This design was run with a modified .lib file in place of the original IHP SG13G2 PDK's. Gate delays, capacitances and power were changed (see the excerpt below), so these are not the results of the original IHP SG13G2. The PDK's .lef, .gds and wire RC files are unchanged.

===== src/rtl/uart_rx_os_fifo.sv =====
// Oversampled UART receiver with majority-voted bit recovery, runtime frame format,
// break detection, and a first-word-fall-through FIFO carrying per-entry error flags.
module uart_rx_os_fifo #(
  parameter int MAX_DATA_BITS = 9,
  parameter int OVERSAMPLE    = 16,
  parameter int FIFO_DEPTH    = 16,
  parameter int SYNC_STAGES   = 2
) (
  input  logic                          clk,
  input  logic                          rst,
  input  logic                          rx,
  input  logic                          sample_tick,
  input  logic [3:0]                    cfg_data_bits,
  input  logic                          cfg_parity_en,
  input  logic                          cfg_parity_odd,
  input  logic                          cfg_stop2,
  input  logic                          rd_en,
  input  logic                          err_clr,
  output logic                          rd_valid,
  output logic [MAX_DATA_BITS-1:0]      rd_data,
  output logic                          rd_perr,
  output logic                          rd_ferr,
  output logic [$clog2(FIFO_DEPTH):0]   fifo_count,
  output logic                          overflow,
  output logic                          break_det,
  output logic [7:0]                    perr_cnt,
  output logic [7:0]                    ferr_cnt,
  output logic [7:0]                    ovf_cnt
);

  localparam int M  = OVERSAMPLE / 2;
  localparam int SW = $clog2(OVERSAMPLE);
  localparam int BW = $clog2(MAX_DATA_BITS + 1);
  localparam int AW = $clog2(FIFO_DEPTH);
  localparam int CW = AW + 1;
  localparam int EW = MAX_DATA_BITS + 2;

  typedef enum logic [2:0] {IDLE, START, DATA, PARITY, STOP1, STOP2, BRK_WAIT} state_t;

  function automatic logic [7:0] sat_inc(input logic [7:0] v);
    return (v == 8'hFF) ? v : v + 8'd1;
  endfunction

  function automatic logic [BW-1:0] clamp_bits(input logic [3:0] b);
    if (int'(b) < 5) return BW'(5);
    if (int'(b) > MAX_DATA_BITS) return BW'(MAX_DATA_BITS);
    return BW'(b);
  endfunction

  state_t                   state, state_n;
  logic [SYNC_STAGES-1:0]   sync;
  logic                     rxs;
  logic [SW-1:0]            scnt;
  logic [BW-1:0]            bit_idx, nbits;
  logic                     par_en, par_odd, stop2;
  logic                     smp_a, smp_b, pbit, ferr_f;
  logic [MAX_DATA_BITS-1:0] shreg;
  logic                     tick_start, wrap, decide, vote, all_zero;
  logic                     perr_now, ferr_now, frame_done, brk_hit;
  logic                     vld_p0;
  logic [EW-1:0]            frame_p0;

  logic [EW-1:0]            mem [FIFO_DEPTH];
  logic [AW-1:0]            wr_ptr, rd_ptr;
  logic [CW-1:0]            count;
  logic                     full, pop, push, drop;

  always_ff @(posedge clk or posedge rst) begin
    if (rst) sync <= '1;
    else     sync <= {sync[SYNC_STAGES-2:0], rx};
  end
  assign rxs = sync[SYNC_STAGES-1];

  assign tick_start = sample_tick && (state == IDLE) && !rxs;
  assign wrap       = sample_tick && (scnt == SW'(OVERSAMPLE - 1));
  assign decide     = sample_tick && (scnt == SW'(M + 1));
  assign vote       = (smp_a & smp_b) | (smp_a & rxs) | (smp_b & rxs);
  assign all_zero   = (shreg == '0) && (!par_en || !pbit);
  assign perr_now   = par_en && ((^shreg ^ pbit) != par_odd);
  assign ferr_now   = (state == STOP2) ? (ferr_f | ~vote) : ~vote;

  always_ff @(posedge clk or posedge rst) begin
    if (rst) state <= IDLE;
    else     state <= state_n;
  end

  always_comb begin
    state_n    = state;
    frame_done = 1'b0;
    brk_hit    = 1'b0;
    case (state)
      IDLE:     if (tick_start) state_n = START;
      START: begin
        if (decide && vote) state_n = IDLE;
        else if (wrap)      state_n = DATA;
      end
      DATA:     if (wrap && bit_idx == nbits - BW'(1)) state_n = par_en ? PARITY : STOP1;
      PARITY:   if (wrap) state_n = STOP1;
      STOP1: begin
        if (decide) begin
          if (!vote && all_zero) begin
            state_n = BRK_WAIT;
            brk_hit = 1'b1;
          end else if (!stop2) begin
            // Leave mid stop bit so the next start edge is caught with half a bit of slack.
            state_n    = IDLE;
            frame_done = 1'b1;
          end
        end else if (wrap && stop2) begin
          state_n = STOP2;
        end
      end
      STOP2: begin
        if (decide) begin
          state_n    = IDLE;
          frame_done = 1'b1;
        end
      end
      BRK_WAIT: if (sample_tick && rxs) state_n = IDLE;
      default:  state_n = IDLE;
    endcase
  end

  always_ff @(posedge clk or posedge rst) begin
    if (rst) begin
      scnt      <= '0;
      bit_idx   <= '0;
      nbits     <= '0;
      par_en    <= 1'b0;
      par_odd   <= 1'b0;
      stop2     <= 1'b0;
      vld_p0    <= 1'b0;
      break_det <= 1'b0;
    end else begin
      vld_p0    <= frame_done;
      break_det <= brk_hit;
      if (tick_start) begin
        scnt    <= SW'(1);
        bit_idx <= '0;
        nbits   <= clamp_bits(cfg_data_bits);
        par_en  <= cfg_parity_en;
        par_odd <= cfg_parity_odd;
        stop2   <= cfg_stop2;
      end else if (sample_tick && state != IDLE) begin
        scnt <= wrap ? '0 : scnt + SW'(1);
      end
      if (state == DATA && wrap) bit_idx <= bit_idx + BW'(1);
    end
  end

  // Stage p0: completed frame captured with its flags, pushed on the following edge.
  always_ff @(posedge clk) begin
    if (tick_start) shreg <= '0;
    if (sample_tick && scnt == SW'(M - 1)) smp_a <= rxs;
    if (sample_tick && scnt == SW'(M))     smp_b <= rxs;
    if (decide) begin
      case (state)
        DATA:    shreg[bit_idx] <= vote;
        PARITY:  pbit           <= vote;
        STOP1:   ferr_f         <= ~vote;
        default: ;
      endcase
    end
    if (frame_done) frame_p0 <= {ferr_now, perr_now, shreg};
  end

  assign full = (count == CW'(FIFO_DEPTH));
  assign pop  = rd_en && rd_valid;
  assign push = vld_p0 && (!full || pop);
  assign drop = vld_p0 && full && !pop;

  always_ff @(posedge clk) begin
    if (push) mem[wr_ptr] <= frame_p0;
  end

  always_ff @(posedge clk or posedge rst) begin
    if (rst) begin
      wr_ptr   <= '0;
      rd_ptr   <= '0;
      count    <= '0;
      overflow <= 1'b0;
      perr_cnt <= '0;
      ferr_cnt <= '0;
      ovf_cnt  <= '0;
    end else begin
      overflow <= drop;
      if (push) wr_ptr <= wr_ptr + AW'(1);
      if (pop)  rd_ptr <= rd_ptr + AW'(1);
      case ({push, pop})
        2'b10:   count <= count + CW'(1);
        2'b01:   count <= count - CW'(1);
        default: count <= count;
      endcase
      if (err_clr) begin
        perr_cnt <= '0;
        ferr_cnt <= '0;
        ovf_cnt  <= '0;
      end else begin
        if (vld_p0 && frame_p0[EW-2]) perr_cnt <= sat_inc(perr_cnt);
        if (vld_p0 && frame_p0[EW-1]) ferr_cnt <= sat_inc(ferr_cnt);
        if (drop)                     ovf_cnt  <= sat_inc(ovf_cnt);
      end
    end
  end

  assign rd_valid   = (count != '0);
  assign rd_data    = rd_valid ? mem[rd_ptr][MAX_DATA_BITS-1:0] : '0;
  assign rd_perr    = rd_valid && mem[rd_ptr][EW-2];
  assign rd_ferr    = rd_valid && mem[rd_ptr][EW-1];
  assign fifo_count = count;

endmodule


===== config.mk =====
export PLATFORM = ihp-sg13g2
export DESIGN_NAME = uart_rx_os_fifo
export DESIGN_NICKNAME = d
export VERILOG_FILES = /design/src/rtl/uart_rx_os_fifo.sv
export SDC_FILE = /design/constraint.sdc
export NUM_CORES = 1
export LEC_CHECK = 0
export ABC_AREA = 1
export BUFFER_PORTS_ARGS = -buffer_cell sg13g2_buf_2
export CAP_MARGIN = 20
export CORE_AREA = 18 18 234 237
export DETAILED_ROUTE_END_ITERATION = 12
export DIE_AREA = 0 0 252 255
export LIB_FILES = /design/modified/sg13g2_stdcell_typ_1p20V_25C.lib
export PLACE_DENSITY_LB_ADDON = 0.08
export SYNTH_ARGS = -nofsm -noshare
export SYNTH_HDL_FRONTEND = slang
export SYNTH_SLANG_ARGS = --single-unit

===== constraint.sdc =====
create_clock -name clk -period 3.59 [get_ports clk]
set_input_delay 0.359 -clock clk [delete_from_list [all_inputs] [get_ports clk]]
set_output_delay 0.359 -clock clk [all_outputs]
set_load 0.01 [all_outputs]

===== ihp-sg13g2_excerpts/config.mk =====
# Some lines of ihp-sg13g2/config.mk
# The design's config.mk overrides what is set with ?=.
export DONT_USE_CELLS += \
sg13g2_lgcp_1 \
sg13g2_sighold \
sg13g2_slgcp_1 \
sg13g2_dfrbp_2
export MIN_ROUTING_LAYER    ?= Metal2
export MAX_ROUTING_LAYER    ?= Metal5

===== ihp-sg13g2_excerpts/tech.lef =====
# Some lines of ihp-sg13g2/lef/sg13g2_tech.lef
LAYER Metal1
  TYPE ROUTING ;
  DIRECTION HORIZONTAL ;
  PITCH 0.42 ;
  WIDTH 0.16 ;
END Metal1
LAYER Metal2
  TYPE ROUTING ;
  DIRECTION VERTICAL ;
  PITCH 0.48 ;
  WIDTH 0.20 ;
END Metal2
LAYER Metal3
  TYPE ROUTING ;
  DIRECTION HORIZONTAL ;
  PITCH 0.42 ;
  WIDTH 0.20 ;
END Metal3
LAYER Metal4
  TYPE ROUTING ;
  DIRECTION VERTICAL ;
  PITCH 0.48 ;
  WIDTH 0.20 ;
END Metal4
LAYER Metal5
  TYPE ROUTING ;
  DIRECTION HORIZONTAL ;
  PITCH 0.42 ;
  WIDTH 0.20 ;
END Metal5
# Some lines of ihp-sg13g2/lef/sg13g2_stdcell.lef
SITE CoreSite
  CLASS CORE ;
  SIZE 0.48 BY 3.78 ;
END CoreSite

===== ihp-sg13g2_excerpts/setRC.tcl =====
# Some lines of ihp-sg13g2/setRC.tcl
# Resistance in kohm and capacitance in pF, per um of wire. Final timing uses extracted values instead.
set_layer_rc -layer Metal2 -resistance 2.53519E-03 -capacitance 1.69121E-04
set_layer_rc -layer Metal3 -resistance 1.54329E-03 -capacitance 1.82832E-04
set_layer_rc -layer Metal4 -resistance 6.31424E-04 -capacitance 1.66454E-04
set_layer_rc -layer Metal5 -resistance 6.84051E-04 -capacitance 8.57431E-05
set_wire_rc -signal -resistance 2.07259E-03 -capacitance 1.73072E-04
set_wire_rc -clock -resistance 2.48603E-03 -capacitance 1.44812E-04

===== ihp-sg13g2_excerpts/modified/cells.lib =====
/* modified .lib: these are not the original PDK's values */
/* Excerpt of the modified library that the flow read. Cells: for some kinds of gate, the type with
   the most instances after synthesis of the first run. It also covers part of the worst setup path
   after synthesis of the first run. Some of that path's arcs have their delay table, with only the
   index points near the path's slews and loads. The other tables are samples, cut to their first
   index points. Other cells, attributes and tables are omitted. */
/* /design/modified/sg13g2_stdcell_typ_1p20V_25C.lib (modified) */
library (sg13g2_stdcell_typ_1p20V_25C) {
  delay_model : table_lookup;
  capacitive_load_unit (1,pf);
  leakage_power_unit : "1pW";
  time_unit : "1ns";
  voltage_unit : "1V";
  input_threshold_pct_fall : 50;
  input_threshold_pct_rise : 50;
  nom_voltage : 1.2;
  output_threshold_pct_fall : 50;
  output_threshold_pct_rise : 50;
  slew_lower_threshold_pct_fall : 20;
  slew_lower_threshold_pct_rise : 20;
  slew_upper_threshold_pct_fall : 80;
  slew_upper_threshold_pct_rise : 80;
  power_lut_template (POWER_7x7ds1) {
    variable_1 : input_transition_time;
    variable_2 : total_output_net_capacitance;
  }
  lu_table_template (TIMING_DELAY_7x7ds1) {
    variable_1 : input_net_transition;
    variable_2 : total_output_net_capacitance;
  }
  power_lut_template (passive_POWER_7x1ds1) {
    variable_1 : input_transition_time;
  }
  cell (sg13g2_a21oi_1) {
    area : 9.072;
    cell_leakage_power : 83.5682;
    pin (Y) {
      direction : "output";
      function : "!((A1*A2)+B1)";
      timing () {
        related_pin : "A1";
        timing_sense : negative_unate;
        timing_type : combinational;
        cell_fall (TIMING_DELAY_7x7ds1) {
          index_1 ("0.0186, 0.0966, 0.174");
          index_2 ("0.001, 0.0234");
          values ( \
            "0.0548872, 0.186645", \
            "0.0953993, 0.245039", \
            "0.120744, 0.296398" \
          );
        }
      }
    }
    pin (A1) {
      direction : "input";
      capacitance : 0.00213988;
      rise_capacitance : 0.00212;
      fall_capacitance : 0.00215976;
    }
    pin (A2) {
      direction : "input";
      capacitance : 0.00216514;
      rise_capacitance : 0.00219803;
      fall_capacitance : 0.00213224;
    }
    pin (B1) {
      direction : "input";
      capacitance : 0.00204359;
      rise_capacitance : 0.00209365;
      fall_capacitance : 0.00199353;
    }
  }
  cell (sg13g2_and2_1) {
    area : 9.072;
    cell_leakage_power : 114.216;
    pin (X) {
      direction : "output";
      function : "(A*B)";
      timing () {
        related_pin : "A";
        timing_sense : positive_unate;
        timing_type : combinational;
        cell_rise (TIMING_DELAY_7x7ds1) {
          index_1 ("0.0186, 0.0966, 0.174");
          index_2 ("0.001, 0.0234");
          values ( \
            "0.0503861, 0.102662", \
            "0.0748503, 0.127866", \
            "0.0909044, 0.144548" \
          );
        }
      }
    }
    pin (A) {
      direction : "input";
      capacitance : 0.00193235;
      rise_capacitance : 0.00193372;
      fall_capacitance : 0.00193096;
    }
    pin (B) {
      direction : "input";
      capacitance : 0.00192745;
      rise_capacitance : 0.00196802;
      fall_capacitance : 0.00188688;
    }
  }
  cell (sg13g2_buf_1) {
    area : 7.2576;
    cell_leakage_power : 112.523;
    pin (X) {
      direction : "output";
      function : "A";
      timing () {
        related_pin : "A";
        timing_sense : positive_unate;
        timing_type : combinational;
        cell_rise (TIMING_DELAY_7x7ds1) {
          index_1 ("0.0186, 0.0966");
          index_2 ("0.001, 0.0234, 0.039");
          values ( \
            "0.0372757, 0.0864863, 0.119168", \
            "0.0622307, 0.111921, 0.144656" \
          );
        }
      }
    }
    pin (A) {
      direction : "input";
      capacitance : 0.00212759;
      rise_capacitance : 0.00215517;
      fall_capacitance : 0.00210001;
    }
  }
  cell (sg13g2_dfrbpq_1) {
    area : 48.9888;
    cell_leakage_power : 464.57;
    pin (Q) {
      direction : "output";
      function : "IQ";
      timing () {
        related_pin : "CLK";
        timing_sense : non_unate;
        timing_type : rising_edge;
        cell_rise (TIMING_DELAY_7x7ds1) {
          index_1 ("0.0186, 0.0966");
          index_2 ("0.001, 0.0234, 0.039");
          values ( \
            "0.187574, 0.265867, 0.317846", \
            "0.23266, 0.311642, 0.363761" \
          );
        }
      }
    }
    pin (CLK) {
      direction : "input";
      capacitance : 0.00202187;
      rise_capacitance : 0.00216763;
      fall_capacitance : 0.00185181;
      internal_power () {
        rise_power (passive_POWER_7x1ds1) {
          index_1 ("0.0186, 0.0966, 0.174");
          values ( \
            "0.0110468, 0.0106605, 0.0106869" \
          );
        }
      }
    }
    pin (D) {
      direction : "input";
      capacitance : 0.00103632;
      rise_capacitance : 0.00102896;
      fall_capacitance : 0.0010437;
    }
    pin (RESET_B) {
      direction : "input";
      capacitance : 0.00371326;
      rise_capacitance : 0.00372051;
      fall_capacitance : 0.00370722;
    }
    ff (IQ,IQN) {
      clear : "RESET_B'";
      clocked_on : "CLK";
      next_state : "D";
    }
  }
  cell (sg13g2_inv_1) {
    area : 5.4432;
    cell_leakage_power : 62.3732;
    pin (Y) {
      direction : "output";
      function : "!(A)";
      timing () {
        related_pin : "A";
        timing_sense : negative_unate;
        timing_type : combinational;
        cell_fall (TIMING_DELAY_7x7ds1) {
          index_1 ("0.0186, 0.0966");
          index_2 ("0.001, 0.0234, 0.039, 0.0648");
          values ( \
            "0.0278373, 0.101007, 0.149251, 0.228936", \
            "0.0555579, 0.16499, 0.217675, 0.299124" \
          );
        }
      }
    }
    pin (A) {
      direction : "input";
      capacitance : 0.00266673;
      rise_capacitance : 0.00271486;
      fall_capacitance : 0.00261861;
    }
  }
  cell (sg13g2_mux2_2) {
    area : 19.9584;
    cell_leakage_power : 210.319;
    pin (X) {
      direction : "output";
      function : "(!S*A0)+(S*A1)";
      timing () {
        related_pin : "A0";
        timing_sense : positive_unate;
        timing_type : combinational;
        cell_rise (TIMING_DELAY_7x7ds1) {
          index_1 ("0.0186, 0.0966");
          index_2 ("0.001, 0.0468, 0.078");
          values ( \
            "0.0693088, 0.129177, 0.16322", \
            "0.0983205, 0.158533, 0.19252" \
          );
        }
      }
    }
    pin (A0) {
      direction : "input";
      capacitance : 0.00246715;
      rise_capacitance : 0.00250228;
      fall_capacitance : 0.00243201;
    }
    pin (A1) {
      direction : "input";
      capacitance : 0.00255899;
      rise_capacitance : 0.00259424;
      fall_capacitance : 0.00252374;
    }
    pin (S) {
      direction : "input";
      capacitance : 0.00448754;
      rise_capacitance : 0.00452885;
      fall_capacitance : 0.00444622;
    }
  }
  cell (sg13g2_nand2_1) {
    area : 7.2576;
    cell_leakage_power : 90.1826;
    pin (Y) {
      direction : "output";
      function : "!(A*B)";
      internal_power () {
        related_pin : "B";
        rise_power (POWER_7x7ds1) {
          index_1 ("0.0186, 0.0966, 0.174");
          index_2 ("0.001, 0.0234");
          values ( \
            "0.00187979, 0.00202197", \
            "0.00173278, 0.00189078", \
            "0.00184489, 0.00183136" \
          );
        }
      }
    }
    pin (A) {
      direction : "input";
      capacitance : 0.0026262;
      rise_capacitance : 0.00266415;
      fall_capacitance : 0.00258824;
    }
    pin (B) {
      direction : "input";
      capacitance : 0.00271009;
      rise_capacitance : 0.00281739;
      fall_capacitance : 0.00260278;
    }
  }
  cell (sg13g2_nand3_1) {
    area : 9.072;
    pin (Y) {
      direction : "output";
      function : "!(A*B*C)";
      timing () {
        related_pin : "A";
        timing_sense : negative_unate;
        timing_type : combinational;
        cell_fall (TIMING_DELAY_7x7ds1) {
          index_1 ("0.0186, 0.0966");
          index_2 ("0.001, 0.0234");
          values ( \
            "0.047444, 0.194662", \
            "0.0749742, 0.234447" \
          );
        }
      }
    }
    pin (A) {
      direction : "input";
      capacitance : 0.00262059;
      rise_capacitance : 0.00265332;
      fall_capacitance : 0.00258786;
    }
    pin (B) {
      direction : "input";
      capacitance : 0.00273864;
      rise_capacitance : 0.00283457;
      fall_capacitance : 0.0026427;
    }
    pin (C) {
      direction : "input";
      capacitance : 0.00271104;
      rise_capacitance : 0.00282123;
      fall_capacitance : 0.00260086;
    }
  }
  cell (sg13g2_nor2_1) {
    area : 7.2576;
    cell_leakage_power : 72.1434;
    pin (Y) {
      direction : "output";
      function : "!(A+B)";
      timing () {
        related_pin : "A";
        timing_sense : negative_unate;
        timing_type : combinational;
        cell_rise (TIMING_DELAY_7x7ds1) {
          index_1 ("0.0186, 0.0966, 0.174");
          index_2 ("0.001, 0.0234, 0.039");
          values ( \
            "0.0524349, 0.216146, 0.32837", \
            "0.0820133, 0.25505, 0.367651", \
            "0.098085, 0.288995, 0.403033" \
          );
        }
      }
    }
    pin (A) {
      direction : "input";
      capacitance : 0.00304068;
      rise_capacitance : 0.00301218;
      fall_capacitance : 0.00306918;
    }
    pin (B) {
      direction : "input";
      capacitance : 0.00291906;
      rise_capacitance : 0.00299277;
      fall_capacitance : 0.00284534;
    }
  }
  cell (sg13g2_o21ai_1) {
    area : 9.072;
    cell_leakage_power : 111.443;
    pin (Y) {
      direction : "output";
      function : "!((A1+A2)*B1)";
      timing () {
        related_pin : "A1";
        timing_sense : negative_unate;
        timing_type : combinational;
        cell_rise (TIMING_DELAY_7x7ds1) {
          index_1 ("0.0186, 0.0966");
          index_2 ("0.001, 0.0234");
          values ( \
            "0.090236, 0.301896", \
            "0.12872, 0.345643" \
          );
        }
      }
      internal_power () {
        related_pin : "B1";
        rise_power (POWER_7x7ds1) {
          index_1 ("0.0186, 0.0966, 0.174");
          index_2 ("0.001, 0.0234, 0.039");
          values ( \
            "0.00155353, 0.00202463, 0.00201764", \
            "0.00141284, 0.00180812, 0.00184387", \
            "0.00154886, 0.00167542, 0.0018005" \
          );
        }
      }
    }
    pin (A1) {
      direction : "input";
      capacitance : 0.00259609;
      rise_capacitance : 0.00266742;
      fall_capacitance : 0.00252477;
    }
    pin (A2) {
      direction : "input";
      capacitance : 0.00257226;
      rise_capacitance : 0.00271621;
      fall_capacitance : 0.00242832;
    }
    pin (B1) {
      direction : "input";
      capacitance : 0.00247142;
      rise_capacitance : 0.00254071;
      fall_capacitance : 0.00240212;
    }
  }
  cell (sg13g2_or2_1) {
    area : 9.072;
    cell_leakage_power : 119.491;
    pin (X) {
      direction : "output";
      function : "(A+B)";
      timing () {
        related_pin : "A";
        timing_sense : positive_unate;
        timing_type : combinational;
        cell_rise (TIMING_DELAY_7x7ds1) {
          index_1 ("0.0186, 0.0966");
          index_2 ("0.001, 0.0234");
          values ( \
            "0.060876, 0.132128", \
            "0.101013, 0.17283" \
          );
        }
      }
    }
    pin (A) {
      direction : "input";
      capacitance : 0.00175281;
      rise_capacitance : 0.0017461;
      fall_capacitance : 0.00175951;
    }
    pin (B) {
      direction : "input";
      capacitance : 0.00163096;
      rise_capacitance : 0.00166776;
      fall_capacitance : 0.00159414;
    }
  }
  cell (sg13g2_tiehi) {
    area : 7.2576;
    cell_leakage_power : 42.9689;
    pin (L_HI) {
      direction : "output";
      function : "1";
    }
  }
  cell (sg13g2_xnor2_1) {
    area : 14.5152;
    cell_leakage_power : 120.756;
    pin (Y) {
      direction : "output";
      function : "!(A^B)";
      timing () {
        related_pin : "A";
        timing_sense : non_unate;
        timing_type : combinational;
        cell_rise (TIMING_DELAY_7x7ds1) {
          index_1 ("0.0186, 0.0966");
          index_2 ("0.001, 0.0234, 0.039");
          values ( \
            "0.0456927, 0.156589, 0.232131", \
            "0.0688278, 0.18361, 0.259458" \
          );
        }
      }
    }
    pin (A) {
      direction : "input";
      capacitance : 0.00517205;
      rise_capacitance : 0.00520258;
      fall_capacitance : 0.00514151;
    }
    pin (B) {
      direction : "input";
      capacitance : 0.00468125;
      rise_capacitance : 0.00470084;
      fall_capacitance : 0.00466165;
    }
  }
}

# results with the modified .lib
== Use of the excerpt's cells after synthesis of the first run ==
Cells by type
  nand2_1: count 332, area 2409.5 µm²
  dfrbpq_1: count 260, area 12737.1 µm²
  o21ai_1: count 237, area 2150.1 µm²
  nand3_1: count 141, area 1279.2 µm²
  buf_1: count 93, area 675.0 µm²
  inv_1: count 73, area 397.4 µm²
  a21oi_1: count 50, area 453.6 µm²
  nor2_1: count 35, area 254.0 µm²
  xnor2_1: count 26, area 377.4 µm²
  and2_1: count 5, area 45.4 µm²
  mux2_2: count 2, area 39.9 µm²
  or2_1: count 1, area 9.1 µm²
  tiehi: count 1, area 7.3 µm²
  types not in the excerpt (18): count 209, area 2099.1 µm²
  all cells: count 1465, area 22933.8 µm²

== Slew, load and delay along the worst setup path after synthesis of the first run ==
Ideal clock, no wire load.
Launch
  path kind: flip-flop to output port
  clock arrival at the launching flip-flop: 0.0000 ns
Arcs
  dfrbpq_1: timing arc CLK->Q, edges rise->rise, slew at the input 0.0000 ns, fanout 1, load 0.0022 pF, arc delay 0.1808 ns, output arrival 0.1808 ns
  buf_1: timing arc A->X, edges rise->rise, slew at the input 0.0259 ns, fanout 2, load 0.0049 pF, arc delay 0.0481 ns, output arrival 0.2290 ns
  inv_1: timing arc A->Y, edges rise->fall, slew at the input 0.0228 ns, fanout 10, load 0.0247 pF, arc delay 0.1085 ns, output arrival 0.3375 ns
  nor2_1: timing arc A->Y, edges fall->rise, slew at the input 0.1116 ns, fanout 1, load 0.0022 pF, arc delay 0.0942 ns, output arrival 0.4317 ns
  buf_1: timing arc A->X, edges rise->rise, slew at the input 0.0590 ns, fanout 8, load 0.0171 pF, arc delay 0.0857 ns, output arrival 0.5175 ns
  buf_1: timing arc A->X, edges rise->rise, slew at the input 0.0595 ns, fanout 10, load 0.0236 pF, arc delay 0.1003 ns, output arrival 0.6178 ns
  a21oi_1: timing arc A1->Y, edges rise->fall, slew at the input 0.0786 ns, fanout 1, load 0.0026 pF, arc delay 0.0964 ns, output arrival 0.7141 ns
  nand3_1: timing arc A->Y, edges fall->rise, slew at the input 0.0647 ns, fanout 1, load 0.0026 pF, arc delay 0.0488 ns, output arrival 0.7629 ns
  nand3_1: timing arc A->Y, edges rise->fall, slew at the input 0.0384 ns, fanout 1, load 0.0021 pF, arc delay 0.0620 ns, output arrival 0.8250 ns
  a21oi_1: timing arc A2->Y, edges fall->rise, slew at the input 0.0524 ns, fanout 1, load 0.0100 pF, arc delay 0.1680 ns, output arrival 0.9929 ns
End of the path
  arrival time: 0.9929 ns
  required time: 3.2310 ns
  setup slack: 2.2381 ns

# results with the modified .lib
==> results of run 1 <==
## synthesized netlist by cell type
master	n	share of area, %
nor2b_2	1	0.055
nand3_1	141	5.6
mux2_1	1	0.079
inv_1	73	1.7
dfrbpq_1	260	56
buf_4	3	0.19
buf_1	93	2.9
inv_2	3	0.095
nand2_1	332	11
nand3b_1	6	0.33
nand2b_1	98	3.9
mux2_2	2	0.17
and2_1	5	0.20
nor2_2	12	0.57
xnor2_1	26	1.6
a21oi_1	50	2.0
nand2_2	11	0.52
o21ai_1	237	9.4
nor3_1	10	0.40
a22oi_1	5	0.24
a21o_1	1	0.055
or2_1	1	0.040
tiehi	1	0.032
nor4_1	1	0.047
nor2b_1	2	0.079
nor3_2	4	0.28
and3_1	4	0.22
nor2_1	35	1.1
buf_2	15	0.59
nand4_1	30	1.4
inv_4	2	0.095
## registers in the layout, summed over array words and instances, names as in the netlist, 5 cells and up
register and flops:
perr_cnt 8, fifo_count 5, frame_p0 11, mem 176
shreg 9, ovf_cnt 8, ferr_cnt 8
## area by class of cell
cell class | instances | area [um^2] | share of cell area, %
clock buffer | 50 | 2050 | 7.589
inverter | 78 | 440.9 | 1.632
multi-input combinational | 1015 | 8894 | 32.92
sequential | 260 | 12740 | 47.15
tie | 200 | 1452 | 5.373
timing repair buffer | 185 | 1442 | 5.339
## worst register-to-register path: cells and delay by family (launching register included)
kind	cells	stage delay [ns]
AOI/OAI and AO/OA	1	0.14
buffers and inverters	4	0.39
DFF	1	0.28
and+or+nand+nor	6	0.97
## final timing paths
kind | start | end | slack [ns] | cells past startpoint
max | rd_ptr[1] | rd_data[4] | 1.54 | 9
min | sync[0] | sync[1] | 0.23 | 0
max reg2reg | fifo_count[2] | mem[8][5] | 1.64 | 11
min reg2reg | sync[0] | sync[1] | 0.23 | 0
max in group asynchronous | rst | ovf_cnt[6] | 2.63 | 5
min in group asynchronous | rst | ferr_cnt[3] | 0.46 | 2
## power breakdown
group	switching, uW	internal (uW)	total, uW
clock	779	2090	2870
sequential	110	4250	4360
combinational	1060	608	1660
total	1940	6950	8890
## per-layer routing
| metal | vias up | routed length (um) |
|---|---|---|
| Metal5 | - | 0 |
| Metal4 | 0 | 1344 |
| Metal3 | 202 | 19340 |
| Metal2 | 4629 | 22050 |
| Metal1 | 5483 | - |
## cells by family after synthesis
logic type | count (synthesis) | share of synthesized area, %
other cells | 1 | 0.03165
flops | 260 | 55.54
mux | 3 | 0.2532
xor+xnor | 26 | 1.646
buf+inv | 189 | 5.649
simple gates | 693 | 25.24
compound gates | 293 | 11.64
## stage by stage
step / instances / hold WS [ns] / cell area (um^2)
final: 1788 / 0.2310 / 27020
after global routing: 1788 / 0.2243 / 27020
after CTS: 1788 / 0.2357 / 27020
after detailed placement: 1738 / 0.2303 / 24970
after global placement: 1738 / 0.2248 / 24970
after floorplan: 1664 / 0.2198 / 24380
==> results.py, run 1 <==
metrics = {
    "status": {
        "status": "completed",
    },
    "worst_setup_path": {
        "path_common_cell": "buf_1",
        "crit_type": "flip-flop to output pin",
        "cp.arrival_ns": 1.69,
        "critPathSlowestCell": "nor2_1",
        "crit_fanout": 6,
        "worstSetupStartpointType": "flip-flop",
        "path_cells": "inv_1, nor2_1, buf_1, buf_1, nand2_1, nand4_1, nand3_1, a21oi_1, buf_2",
        "cp.required_ns": 3.23,
        "max_stage_delay_ns": 0.32,
        "path_delay_family": "simple AND/OR/NAND/NOR gates",
        "endpoint_kind": "output pin",
        "critPathBufInv": 4,
    },
    "timing": {
        "rsz0062_at_grt": "no",
        "finalSetupViolations": 0,
        "finalCriticalPeriod_ns": 2.053,
        "finalCritPeriodShare_pct": 57.18,
        "drv_fanout": 0,
        "finalMaxSlewViolations": 0,
        "layout_setup_ws_ns": 1.537,
        "hold_viol_final": 0,
        "setup_tns_ns": 0,
        "fin_skew_ns": 0.006834,
        "maxSlewHeadroom_pct": 81.91,
        "tightest_slew_ns": 0.4535,
        "max_freq_ghz": 0.4872,
    },
    "cells_and_area": {
        "n_antenna_cell": 0,
        "drive_gt1_share_pct": 7.830,
        "final_cell_mix": "332 x nand2_1, 260 x dfrbpq_1, 237 x o21ai_1, 200 x tiehi, 141 x nand3_1",
        "fill_cells": 2511,
        "final_core_util_pct": 58.18,
        "areaGrowthSynthToFinish_pct": 17.80,
        "fin_nets": 1795,
        "final_common_cell": "nand2_1",
    },
    "drt": {
        "drt_wl_total_um": 42730,
        "vias": 10310,
        "drtPass1Iterations": 5,
        "ant_nets": 0,
        "avgRoutedWirePerCell_um": 23.90,
        "drc": 0,
        "viasPerCell": 5.768,
        "drt_iter0_drc": 578,
    },
    "power_and_ir_drop": {
        "p_leak_uw": 1.071,
        "powerDensity_nw_per_um2": 329.1,
        "total_power_uw": 8892,
        "peakVddDrop_mv": 8.019,
    },
    "clocking": {
        "cts_tree": "done",
        "clock_latency_ns": 0.21,
        "cts.sinks": 260,
        "cts_buffers": 42,
        "path_clk_slew_ns": 0.02,
        "hold_buffers": 0,
        "post_cts.repair.setup_buffers": 0,
        "cts_buffer_depth": 3,
        "cts_resized": 0,
        "cts-root-buf": "buf_8",
        "htreeDepth": 3,
    },
    "synthesis": {
        "syn_area_um2": 22930,
        "synth.avg_cell_area_um2": 15.65,
        "synth-seq-cells": 260,
        "ys_seq_area_share_pct": 55.54,
        "syn_inst": 1465,
        "synth.distinct_cells": 31,
        "yosys_warnings": 1,
    },
    "job": {
        "max_cap_viol_count": 0,
    },
    "global_route": {
        "grt_pass1_vias": 10310,
        "gr-total-overflow": 0,
        "grt_pass1_wl_um": 67310,
        "grt_usage_pct": 8.767,
        "grt_use_metal4_pct": 0.2035,
        "antenna_found_initial": 0,
        "grtUsagemetal2_pct": 21.38,
        "use_metal3_pct": 14.29,
        "busiest_layer": "Metal2",
        "grt_max_degree": 9,
    },
    "floorplan": {
        "row_count": 57,
        "io_pins": 56,
        "taps": 0,
        "initial_core_util_pct": 49.39,
        "dieHeight_um": 255,
        "die-area_um2": 64260,
        "dieWidth_um": 252,
        "core_area_um2": 46440,
    },
    "hold_path": {
        "hold_class": "flip-flop to flip-flop",
    },
    "placed_design": {
        "hpwlAfterDp_um": 32500,
        "io_buffers": 55,
        "place_congestion": 0.5090,
        "preCtsSetupSlack_ns": 1.687,
    },
}
Power figures use the tool's default switching activity.
==> run 2, diff against run 1 <==
clock period = 1.84 ns   (was 3.59 ns; I/O delays follow)
# results with the modified .lib
==> run 2 against run 1 <==
Count of clock-buffer cells in the layout unchanged. Highest routed layer unchanged. First-iteration DRC count decreased by 12%. Non-clock buffer count increased by 23. Combinational power increased by 100%.
==> results.py, run 2 (synthesis gave the netlist of run 1 again) <==
metrics = {
    "status": {
        "status": "completed",
    },
    "placed_design": {
        "hpwlAfterDp_um": 32620,
        "preCtsSetupSlack_ns": 0.1591,
        "place_congestion": 0.5054,
        "io_buffers": 55,
    },
    "cells_and_area": {
        "reg_top3": "mem (176), frame_p0 (11), shreg (9)",
        "fin_nets": 1818,
        "final_common_cell": "nand2_1",
        "areaGrowthSynthToFinish_pct": 18.84,
        "fill_cells": 2518,
        "largest_register_ffs": 176,
        "final_cell_mix": "332 x nand2_1, 260 x dfrbpq_1, 237 x o21ai_1, 200 x tiehi, 141 x nand3_1",
        "n_antenna_cell": 0,
        "top_register": "mem",
        "drive_gt1_share_pct": 8.945,
    },
    "power_and_ir_drop": {
        "switchingPower_uw": 3865,
        "peakVddDrop_mv": 21.05,
        "powerDensity_nw_per_um2": 641.2,
        "power.share.clock_pct": 32.1,
        "p_comb_share_pct": 19.3,
        "p_sw_share_pct": 22.11,
        "p_int_uw": 13610,
        "p_leak_uw": 1.060,
        "seqPwrFrac_pct": 48.5,
    },
    "worst_setup_path": {
        "cp.arrival_ns": 1.50,
        "cp.required_ns": 1.66,
        "crit_type": "flip-flop to output pin",
        "max_stage_delay_ns": 0.27,
        "critPathBufInv": 4,
        "path_delay_family": "buffers and inverters",
        "path_cells": "inv_2, nor2_1, buf_1, buf_1, a22oi_1, nand3_1, nand3_1, a21oi_1, buf_2",
        "crit_fanout": 8,
        "critPathSlowestCell": "dfrbpq_1",
        "endpoint_kind": "output pin",
        "worstSetupStartpointType": "flip-flop",
    },
    "global_route": {
        "grt_usage_pct": 8.791,
        "antenna_found_initial": 0,
        "grt_max_degree": 9,
        "busiest_layer": "Metal2",
        "gr-total-overflow": 0,
        "grtUsagemetal2_pct": 21.41,
        "grt_pass1_vias": 10590,
        "grt_pass1_wl_um": 67720,
        "grt_use_metal4_pct": 0.1289,
        "use_metal3_pct": 14.41,
    },
    "timing": {
        "hold_viol_final": 0,
        "setup_tns_ns": 0,
        "tightest_slew_ns": 0.3938,
        "fin_skew_ns": 0.007215,
        "maxSlewHeadroom_pct": 84.29,
        "finalCriticalPeriod_ns": 1.685,
        "rsz0062_at_grt": "no",
        "finalCritPeriodShare_pct": 91.58,
        "finalMaxSlewViolations": 0,
        "max_freq_ghz": 0.5935,
        "layout_setup_ws_ns": 0.1549,
        "drv_fanout": 0,
        "finalSetupViolations": 0,
    },
    "floorplan": {
        "io_pins": 56,
        "initial_core_util_pct": 49.39,
        "core_area_um2": 46440,
        "dieHeight_um": 255,
        "row_count": 57,
        "die-area_um2": 64260,
        "dieWidth_um": 252,
        "taps": 0,
    },
    "drt": {
        "drt_iter0_drc": 508,
        "drt_wl_total_um": 42720,
        "vias": 10340,
        "ant_nets": 0,
        "drc": 0,
        "avgRoutedWirePerCell_um": 23.59,
        "drtPass1Iterations": 4,
        "viasPerCell": 5.710,
    },
    "clocking": {
        "cts-root-buf": "buf_8",
        "path_clk_slew_ns": 0.02,
        "cts.sinks": 260,
        "hold_buffers": 0,
        "cts_tree": "done",
        "cts_buffer_depth": 3,
        "clock_latency_ns": 0.21,
        "htreeDepth": 3,
        "cts_buffers": 42,
    },
    "hold_path": {
        "hold_class": "input pin to flip-flop",
    },
    "job": {
        "max_cap_viol_count": 0,
    },
}
==> run 2: final timing paths <==
kind / start / endpoint / slack (ns) / cells after the start
min in group asynchronous: rst / ferr_cnt[2] / 0.37 / 2
worst min-delay path: rx / sync[0] / 0.08 / 2
max in group asynchronous: rst / fifo_count[0] / 1.13 / 4
worst max register to register: fifo_count[2] / mem[14][6] / 0.20 / 9
worst min register to register: sync[0] / sync[1] / 0.23 / 0
worst max-delay path: rd_ptr[0] / rd_perr / 0.15 / 9
==> run 2: metal layers <==
metal   part of all wire, %  vias to the layer above  routed length, um
Metal4                  1.8                        0                777
Metal2                   54                     4689              22870
Metal3                   45                      126              19080
Metal5                    0                        -                  0
Metal1                    -                     5525                  -
==> run 2: final cells by class <==
type / instances / area, um^2 / share of cell area, %
Sequential cell: 260 / 12740 / 46.73
Timing Repair Buffer: 208 / 1651 / 6.058
Clock buffer: 50 / 2050 / 7.522
Tie cell: 200 / 1452 / 5.326
Inverter: 78 / 446.3 / 1.638
Multi-Input combinational cell: 1015 / 8920 / 32.73
==> run 2: power groups by stage <==
stage / sequential [uW] / combinational (uW) / clock (uW)
after global placement: 8510 / 3330 / 0
after CTS: 8480 / 3370 / 5670
after floorplan: 8470 / 2110 / 0
final: 8480 / 3380 / 5610
after detailed placement: 8530 / 3340 / 0
after global routing: 8520 / 3810 / 5880
==> run 2: through the flow <==
step	hold slack, ns	instance area (um^2)	std cells	utilization, %	total power (uW)
2_1_floorplan	0.2198	24380	1664	-	10580
3_3_place_gp	0.2220	25150	1759	54.16	11840
3_5_place_dp	0.2240	25150	1759	54.16	11870
4_1_cts	0.05409	27200	1809	58.57	17520
5_1_grt	0.03986	27260	1811	58.70	18220
6_report	0.07709	27260	1811	58.70	17480
==> run 2: what timing repair did <==
item / 4_1_cts / 5_1_grt
setup buffers: 0 / 2
endpoints found under the setup margin: 2 / 15
pin swaps: 0 / 1
resized for setup: 1 / 10
